### config.mk
export PLATFORM = ihp-sg13g2
export DESIGN_NAME = icache
export DESIGN_NICKNAME = d
export VERILOG_FILES = /design/src/rtl/icache_pkg.sv /design/src/rtl/icache_line_store.sv /design/src/rtl/icache.sv
export SDC_FILE = /design/constraint.sdc
export NUM_CORES = 2
export LEC_CHECK = 0
export BUFFER_PORTS_ARGS = -buffer_cell sg13g2_buf_2
export CORE_MARGIN = 20
export CORE_UTILIZATION = 45
export CTS_BUF_LIST = sg13g2_buf_8 sg13g2_buf_16
export DETAILED_ROUTE_END_ITERATION = 10
export HOLD_SLACK_MARGIN = 0.06
export PLACE_DENSITY = 0.68
export SYNTH_ARGS = -nofsm -noshare
export SYNTH_HDL_FRONTEND = slang
export SYNTH_SLANG_ARGS = --single-unit
export TNS_END_PERCENT = 10
### constraint.sdc
create_clock -name clk_in -period 3.9 [get_ports clk_in]
set_clock_uncertainty 0.1 [all_clocks]
set_input_delay 1.17 -clock clk_in [delete_from_list [all_inputs] [get_ports clk_in]]
set_output_delay 1.17 -clock clk_in [all_outputs]
set_load 0.005 [all_outputs]
### src/rtl/icache_pkg.sv
// Shared ICACHE definitions: FSM state encoding and default cache geometry.
package icache_pkg;

  localparam int unsigned DefIndexBits  = 4;
  localparam int unsigned DefOffsetBits = 2;

  typedef enum logic [1:0] {
    StIdle,
    StRefill,
    StRespond
  } icache_state_e;

endpackage

### src/rtl/icache_line_store.sv
// Flop-based tag/valid/data arrays for the direct-mapped icache; lookups read the flops directly,
// refill writes one word per cycle, and reset bulk-clears every valid bit.
module icache_line_store #(
  parameter int unsigned INDEX_BITS  = 4,
  parameter int unsigned OFFSET_BITS = 2,
  parameter int unsigned TAG_BITS    = 30 - INDEX_BITS - OFFSET_BITS
) (
  input  logic                   clk_in,
  input  logic                   rst_in,
  input  logic [INDEX_BITS-1:0]  rd_index,
  input  logic [OFFSET_BITS-1:0] rd_offset,
  output logic                   rd_valid,
  output logic [TAG_BITS-1:0]    rd_tag,
  output logic [31:0]            rd_word,
  input  logic                   wr_en,
  input  logic [INDEX_BITS-1:0]  wr_index,
  input  logic [OFFSET_BITS-1:0] wr_offset,
  input  logic [31:0]            wr_word,
  input  logic                   tag_we,
  input  logic [TAG_BITS-1:0]    wr_tag
);

  localparam int unsigned Lines = 1 << INDEX_BITS;
  localparam int unsigned Words = Lines << OFFSET_BITS;

  logic [Lines-1:0]    valid_q;
  logic [TAG_BITS-1:0] tag_q  [Lines];
  logic [31:0]         data_q [Words];

  always_ff @(posedge clk_in or posedge rst_in) begin
    if (rst_in) begin
      valid_q <= '0;
    end else if (tag_we) begin
      valid_q[wr_index] <= 1'b1;
    end
  end

  // Tag and data need no reset: nothing reads them while the valid bit is clear.
  always_ff @(posedge clk_in) begin
    if (tag_we) begin
      tag_q[wr_index] <= wr_tag;
    end
    if (wr_en) begin
      data_q[{wr_index, wr_offset}] <= wr_word;
    end
  end

  assign rd_valid = valid_q[rd_index];
  assign rd_tag   = tag_q[rd_index];
  assign rd_word  = data_q[{rd_index, rd_offset}];

endmodule

### src/rtl/icache.sv
// Direct-mapped read-only instruction cache with word-by-word line refill.
// Define ICACHE_PERF_EN to add hit_count/miss_count performance counters.
module icache
  import icache_pkg::*;
#(
  parameter int unsigned INDEX_BITS  = DefIndexBits,
  parameter int unsigned OFFSET_BITS = DefOffsetBits
) (
  input  logic        clk_in,
  input  logic        rst_in,
  input  logic        rdy_in,
  input  logic        to_icache,
  input  logic [31:0] pc_to_icache,
  output logic        have_result,
  output logic [31:0] inst_from_icache,
  output logic        mem_req,
  output logic [31:0] mem_addr,
  input  logic        mem_done,
  input  logic [31:0] mem_data
`ifdef ICACHE_PERF_EN
  ,
  output logic [31:0] hit_count,
  output logic [31:0] miss_count
`endif
);

  localparam int unsigned TagBits = 30 - INDEX_BITS - OFFSET_BITS;

  icache_state_e state_q, state_d;
  logic [29:0]            req_q, req_d;
  logic [OFFSET_BITS-1:0] cnt_q, cnt_d;
  logic                   have_q, have_d;
  logic [31:0]            inst_q, inst_d;
  logic                   mem_req_q, mem_req_d;
  logic [31:0]            mem_addr_q, mem_addr_d;

  logic [TagBits-1:0]     lk_tag, req_tag, rd_tag;
  logic [INDEX_BITS-1:0]  lk_index, req_index, rd_index;
  logic [OFFSET_BITS-1:0] lk_offset, req_offset, rd_offset;
  logic                   rd_valid, hit, wr_en, tag_we;
  logic [31:0]            rd_word;
  logic                   unused_pc_lsb;

  assign unused_pc_lsb = ^pc_to_icache[1:0];

  assign lk_tag     = pc_to_icache[31 -: TagBits];
  assign lk_index   = pc_to_icache[OFFSET_BITS+2 +: INDEX_BITS];
  assign lk_offset  = pc_to_icache[2 +: OFFSET_BITS];
  assign req_tag    = req_q[29 -: TagBits];
  assign req_index  = req_q[OFFSET_BITS +: INDEX_BITS];
  assign req_offset = req_q[OFFSET_BITS-1:0];

  // Idle looks up the incoming pc; otherwise the store serves the latched request.
  assign rd_index  = (state_q == StIdle) ? lk_index : req_index;
  assign rd_offset = (state_q == StIdle) ? lk_offset : req_offset;
  assign hit       = rd_valid && (rd_tag == lk_tag);

  icache_line_store #(
    .INDEX_BITS  (INDEX_BITS),
    .OFFSET_BITS (OFFSET_BITS),
    .TAG_BITS    (TagBits)
  ) u_store (
    .clk_in    (clk_in),
    .rst_in    (rst_in),
    .rd_index  (rd_index),
    .rd_offset (rd_offset),
    .rd_valid  (rd_valid),
    .rd_tag    (rd_tag),
    .rd_word   (rd_word),
    .wr_en     (wr_en & rdy_in),
    .wr_index  (req_index),
    .wr_offset (cnt_q),
    .wr_word   (mem_data),
    .tag_we    (tag_we & rdy_in),
    .wr_tag    (req_tag)
  );

  always_comb begin
    state_d    = state_q;
    req_d      = req_q;
    cnt_d      = cnt_q;
    have_d     = 1'b0;
    inst_d     = inst_q;
    mem_req_d  = mem_req_q;
    mem_addr_d = mem_addr_q;
    wr_en      = 1'b0;
    tag_we     = 1'b0;
    unique case (state_q)
      StIdle: begin
        if (to_icache) begin
          req_d = pc_to_icache[31:2];
          if (hit) begin
            have_d = 1'b1;
            inst_d = rd_word;
          end else begin
            state_d    = StRefill;
            mem_req_d  = 1'b1;
            mem_addr_d = {lk_tag, lk_index, {OFFSET_BITS{1'b0}}, 2'b00};
            cnt_d      = '0;
          end
        end
      end
      StRefill: begin
        if (mem_done) begin
          wr_en = 1'b1;
          cnt_d = cnt_q + OFFSET_BITS'(1);
          if (cnt_q == {OFFSET_BITS{1'b1}}) begin
            mem_req_d = 1'b0;
            tag_we    = 1'b1;
            state_d   = StRespond;
          end else begin
            mem_addr_d = mem_addr_q + 32'd4;
          end
        end
      end
      StRespond: begin
        have_d  = 1'b1;
        inst_d  = rd_word;
        state_d = StIdle;
      end
      default: state_d = StIdle;
    endcase
  end

  always_ff @(posedge clk_in or posedge rst_in) begin
    if (rst_in) begin
      state_q <= StIdle;
    end else if (rdy_in) begin
      state_q <= state_d;
    end
  end

  always_ff @(posedge clk_in or posedge rst_in) begin
    if (rst_in) begin
      req_q      <= '0;
      cnt_q      <= '0;
      have_q     <= 1'b0;
      inst_q     <= '0;
      mem_req_q  <= 1'b0;
      mem_addr_q <= '0;
    end else if (rdy_in) begin
      req_q      <= req_d;
      cnt_q      <= cnt_d;
      have_q     <= have_d;
      inst_q     <= inst_d;
      mem_req_q  <= mem_req_d;
      mem_addr_q <= mem_addr_d;
    end
  end

  assign have_result      = have_q;
  assign inst_from_icache = inst_q;
  assign mem_req          = mem_req_q;
  assign mem_addr         = mem_addr_q;

`ifdef ICACHE_PERF_EN
  logic [31:0] hit_count_q, miss_count_q;
  logic        accept;

  assign accept = (state_q == StIdle) && to_icache;

  always_ff @(posedge clk_in or posedge rst_in) begin
    if (rst_in) begin
      hit_count_q  <= '0;
      miss_count_q <= '0;
    end else if (rdy_in && accept) begin
      if (hit) begin
        hit_count_q <= hit_count_q + 32'd1;
      end else begin
        miss_count_q <= miss_count_q + 32'd1;
      end
    end
  end

  assign hit_count  = hit_count_q;
  assign miss_count = miss_count_q;
`endif

endmodule

Word-level counts from Yosys, hierarchy flattened. Memories as Yosys holds them, arrays and structs flattened. Cells that the tools add are included.

Add/subtract/negate cells: 2. Multipliers: 0. Divide/modulo/power cells: 0. $lt $le $gt $ge: 3. Equal/unequal tests: 10. Shifts and indexed selects: 0. Multiplexer cells: 40. Bitwise logic cells: 3. Reductions and logical operators: 11.

Operator list (count): $mux W32 (6); $pmux W32 S2 (2); $add A32 B3 Y32 const B (1); $eq A24 B24 Y1 (1); $mux W1 (17); $mux W2 (8); $or A16 B16 Y16 (1); $ne A2 B2 Y1 const B (6); $reduce_and A6 Y1 (2); $lt A4 B5 Y1 const B (2); $reduce_and A5 Y1 (2); $pmux W2 S2 (2); $bmux W1 S4 (1); $demux W1 S4 (1); $eq A2 B2 Y1 const B (2); $ge A4 B1 Y1 const B (1); $mux W4 (1); $pmux W1 S2 (2); $reduce_and A4 Y1 (1); $reduce_bool A2 Y1 (2); $reduce_and A3 Y1 (1); $add A2 B1 Y2 const B (1); $and A1 B1 Y1 (2); $eq A2 B1 Y1 const B (1); 2 further kinds (3).

Flip-flop bits (word level): 116. Latch bits: 0. Bits in writable memories: 2432. Bits in read-only memories: 0. Logic and storage cells: 79. Memories: 2.

Memory list: u_store.data_q (words 64, bits a word 32, rd ports 1, clocked after Yosys merged registers in 0, wr ports 1, line icache_line_store.sv:28) `logic [31:0] data_q [Words];`; u_store.tag_q (words 16, bits a word 24, rd ports 1, clocked after Yosys merged registers in 0, wr ports 1, line icache_line_store.sv:27) `logic [TAG_BITS-1:0] tag_q [Lines];`.

Depth between registers and ports, before layout.
Word-level depth: 8. Depth in mapped cells: 19. Gate-level depth less buffers: 11.

Modules after synthesis. Synthesis repeated with hierarchy kept, for this count alone.

Cell total of the unflattened synthesis: 7528. Area total of the unflattened synthesis: 217982.1 µm².

Modules (own cells, without submodules): icache_line_store (instances 1, cells each 7039, area an instance 208821.4 µm², sequential area each 119924.6 µm²); icache (instances 1, cells each 489, area an instance 9160.7 µm², sequential area each 4800.9 µm²).

Least setup slack after synthesis. No wires, ideal clock.

Kind: input to register. From: input pc_to_icache[4]. To: register inst_q[13], in the netlist inst_from_icache[13]. Library setup time: 0.122 ns. Arrival time: 2.971 ns. Data required time: 3.678 ns. Slack: 0.707 ns. Stages: 11. Cells stage by stage: buf_4 > inv_1 > mux2_1 > buf_2 > buf_2 > buf_2 > buf_1 > mux4_1 > mux4_1 > mux4_1 > mux2_1.

Word-level cells in the longest chain between the ends: 6.

RTL lines: from (decl) (line icache.sv:13) `input logic [31:0] pc_to_icache,`; $mux W4 * (line icache.sv:54) `assign rd_index = (state_q == StIdle) ? lk_index : req_index;`; $mem_v2 Z16 W24 / $bmux W1 S4 (equally long branches); $eq A24 B24 Y1 / $mux W1 (equally long branches) (line icache.sv:56, icache_line_store.sv:48); $logic_and A1 B1 Y1 (line icache.sv:56) `assign hit = rd_valid && (rd_tag == lk_tag);`; $ne A2 B2 Y1 (no line); $reduce_and A4 Y1 (no line); to (signal assigned) (line icache.sv:145) `inst_q <= inst_d;`; to (decl) (line icache.sv:33) `logic [31:0] inst_q, inst_d;`.

Mark *: on every way between the ends. The rest lies on a longest branch, timed or not. The select of a mux whose other input is x is not followed. A chain may end at the register's enable or synchronous reset.

Final worst setup path.
From: input pc_to_icache[5]. To: register inst_q[12], in the netlist inst_from_icache[12].

Same word-level chain as after synthesis.

==> impl_metrics.json <==
{
  "worst_hold_path_cells": 1,
  "metal3_wirelength_mm": 243.9,
  "fanout_violations": 1,
  "h-tree-depth": 6,
  "gp_routability_congestion": 0.5138,
  "port_buffers": 130,
  "layout_commonest_cell": "sg13g2_mux2_1",
  "post_cts_resize_count": 0,
  "metal4_wirelength_mm": 11.42,
  "number_of_vias_after_detailed_routing": 74100,
  "worstMarginPinSlew_ns": 0.8093,
  "power.leakage_nw": 15630,
  "violated_checks": "fanout limit",
  "finalHoldViolations": 0,
  "postSynthCellCount": 8171,
  "final_report_max_slew_violation_count": 0,
  "worst-path-max-fanout": 8,
  "rr_worst_depth": 12,
  "timing.critical_path.arrival_ns": 3.84,
  "crit_required_ns": 4.15,
  "final_layout_size_suffix_gt1_frac": 0.08785,
  "critical_path_class": "primary input to register",
  "slew-limit-headroom": 0.6772,
  "swShare": 0.2097,
  "finalHoldWorstSlack_ns": 0.1830,
  "core_area_sq_um": 480500,
  "layout-area-overhead-vs-synth_pct": 19.47,
  "post-place-ws_ns": -0.1534,
  "postCtsSetupBuffers": 0,
  "powerDensity_nw_per_um2": 351.3,
  "cts_buffers": 400,
  "grt_max_degree": 17,
  "peak_clock_frequency_supported_by_timing_ghz": 0.2791,
  "most_used_cells_in_the_layout_excluding_fill_and_tap_cells": "sg13g2_mux2_1, sg13g2_dfrbpq_1, sg13g2_tiehi",
  "power.ir.vdd_worst_mv": 8.485,
  "routed_wire_length_per_instance_microns": 43.79,
  "layout_min_cycle_time_ns": 3.583,
  "die_width_microns": 735.2,
  "p_switching_mw": 19.14,
  "regToRegSetupSlack_ns": 0.38,
  "nFillCells": 23960,
  "post_synth_xor_area_fraction": 0.0008010,
  "metal2_length_mm": 253.1,
  "yosysSeqAreaShare": 0.5735,
  "max_cap_viol_count": 0,
  "layout.area.seq_sq_um": 124700,
  "synth_compound_gate_area_share": 0.01926,
  "p_int_mw": 72.11,
  "chipHeight_microns": 735.2,
  "netlist_area_sq_um": 217500,
  "synth-simple-area-share": 0.03261,
  "rsz0062_at_grt": "false",
  "grt_pass1_vias": 79300,
  "clockPowerShare": 0.252,
  "place_area_sq_um": 241600,
  "multi_input_area_sq_um": 83980,
  "global_route_wire_length_before_repair_mm": 715.0,
  "synth_cell_types": 37,
  "via_per_inst": 6.381,
  "fin_nets": 11680,
  "clockRootBuffer": "sg13g2_buf_16",
  "finish.utilization": 0.5407,
  "dieArea_sq_um": 540500,
  "finalSetupViolCount": 0,
  "synth.avg_cell_area_sq_um": 26.61,
  "nWellTaps": 0,
  "groute.usage.overall": 0.1170,
  "final_cell_area_sq_um": 259800,
  "hpwl_mm": 377.4,
  "grt_antenna_before_repair": 5,
  "cts_hold_buf": 0,
  "post_synth_mux_area_share": 0.3335,
  "dominant_combinational_cell_family_by_area_after_synthesis": "multiplexers",
  "grt_overflow_total": 0,
  "setup.worst_path.end_class": "register",
  "timing.final.crit_share": 0.9187,
  "hold_path_class": "register to register",
  "synth-seq-cells": 2546,
  "power_frac_comb": 0.252,
  "synthesis.yosys.warnings": 1,
  "cts.sinks": 2546,
  "totalWireLength_mm": 508.5,
  "tritoncts": "built",
  "initial_core_util": 0.4526,
  "cp-start-kind": "primary input",
  "route.antenna.remaining_nets": 0,
  "status": "finished, violations left",
  "insertion_delay_ns": 0.48,
  "power_frac_seq": 0.496,
  "synthFlopType": "sg13g2_dfrbpq_1",
  "detail_route.drc_violations": 0,
  "clock_pin_slew_on_the_worst_setup_and_hold_paths_ns": 0.02,
  "placementRows": 183,
  "fin_ws_ns": 0.3171,
  "cts-root-to-sink-buffers": 4,
  "firstDrtPassIters": 5,
  "boundaryPins": 135,
  "drtIter0Drc": 3917
}
[layer usage]
layer / vias to the layer above / part of all wire / GRT usage
Metal5: - / 0.00029 / 0
Metal4: 32 / 0.022 / 0.002971
Metal3: 1339 / 0.48 / 0.2055
Metal2: 35840 / 0.50 / 0.2644
Metal1: 36890 / - / -
[logic make-up (layout without fill, tap and decap cells)]
group                  count (synthesis)  in the layout
flip-flops                          2546           2546
AND/OR/NAND/NOR                      827            827
XOR/XNOR                              12             12
other                                  2           2435
AO/OA/AOI/OAI                        433            433
multiplexers                        3251           3251
buffers and inverters               1100           2108
[critical path, stage by stage]
cell and delay, ns:
sg13g2_buf_2 0.13, sg13g2_buf_8 0.11, sg13g2_inv_1 0.03, sg13g2_mux2_1 0.11, sg13g2_buf_2 0.12, sg13g2_buf_8 0.09, sg13g2_buf_1 0.21, sg13g2_buf_2 0.25
sg13g2_buf_1 0.34, sg13g2_buf_1 0.42, sg13g2_buf_1 0.30, sg13g2_mux4_1 0.21, sg13g2_mux4_1 0.20, sg13g2_mux2_1 0.12
[stage by stage]
step	TNS, ns	total power [mW]	instances
finish	0	91.26	11610
global route	0	93.68	11610
CTS	0	91.10	11610
detailed placement	-2.972	68.25	11210
global placement	-2.593	67.86	11210
floorplan	0	62.21	10600
[final timing paths]
path / end / from
setup / recovery: inst_from_icache[12] / pc_to_icache[5]
hold / removal: u_store.valid_q[12] / u_store.valid_q[12]
min in group asynchronous: inst_from_icache[9] / rst_in
setup reg to reg: inst_from_icache[22] / state_q[0]
hold reg to reg: u_store.valid_q[12] / u_store.valid_q[12]
max in group asynchronous: u_store.valid_q[5] / rst_in
[final cells by class]
cell class | instances | area share
Sequential cell | 2546 | 0.4801
Multi-Input combinational cell | 4523 | 0.3232
Clock buffer | 403 | 0.07019
Tie cell | 2434 | 0.06799
Timing Repair Buffer | 1575 | 0.05577
Inverter | 130 | 0.002724
Antenna cell | 1 | 0.00002095
[cells in the mapped netlist (2+ instances only)]
master,n,area (sq um)
sg13g2_a21o_1,13,165.1
sg13g2_a21oi_1,186,1687
sg13g2_a21oi_2,4,58.06
sg13g2_a221oi_1,20,290.3
sg13g2_a22oi_1,47,509.9
sg13g2_and2_1,48,435.5
sg13g2_and3_1,6,76.20
sg13g2_and4_1,6,87.09
sg13g2_buf_1,743,5392
sg13g2_buf_2,153,1388
sg13g2_buf_4,53,769.3
sg13g2_buf_8,21,495.3
sg13g2_dfrbpq_1,2546,124700
sg13g2_inv_1,130,707.6
sg13g2_mux2_1,2573,46680
sg13g2_mux4_1,678,25830
sg13g2_nand2_1,263,1909
sg13g2_nand2_2,2,21.77
sg13g2_nand2b_1,152,1379
sg13g2_nand3_1,46,417.3
sg13g2_nand4_1,24,261.3
sg13g2_nor2_1,95,689.5
sg13g2_nor2b_1,38,344.7
sg13g2_nor3_1,80,725.8
sg13g2_nor4_1,24,261.3
sg13g2_nor4_2,2,43.55
sg13g2_o21ai_1,163,1479
sg13g2_or2_1,26,235.9
sg13g2_or3_1,3,38.10
sg13g2_or4_1,9,130.6
sg13g2_xnor2_1,5,72.58
sg13g2_xor2_1,7,101.6
[power groups by stage]
stage                     clock network (mW)  registers [mW]  logic [mW]
after CTS                               23.0            45.2        22.9
after detailed placement                   0            45.5        22.7
after global routing                    23.9            45.6        24.2
final                                   23.0            45.2        23.0
after global placement                     0            45.2        22.6
after floorplan                            0            44.6        17.7
[state kept, by name (all words and copies together) (netlist names)]
signal and flops:
mem_req 1, u_store.data_q 2048, u_store.tag_q 384, req_q 30
have_result 1, u_store.valid_q 16, inst_from_icache 32, mem_addr 30
state_q 2, cnt_q 2
Power figures use the tool's default switching activity.
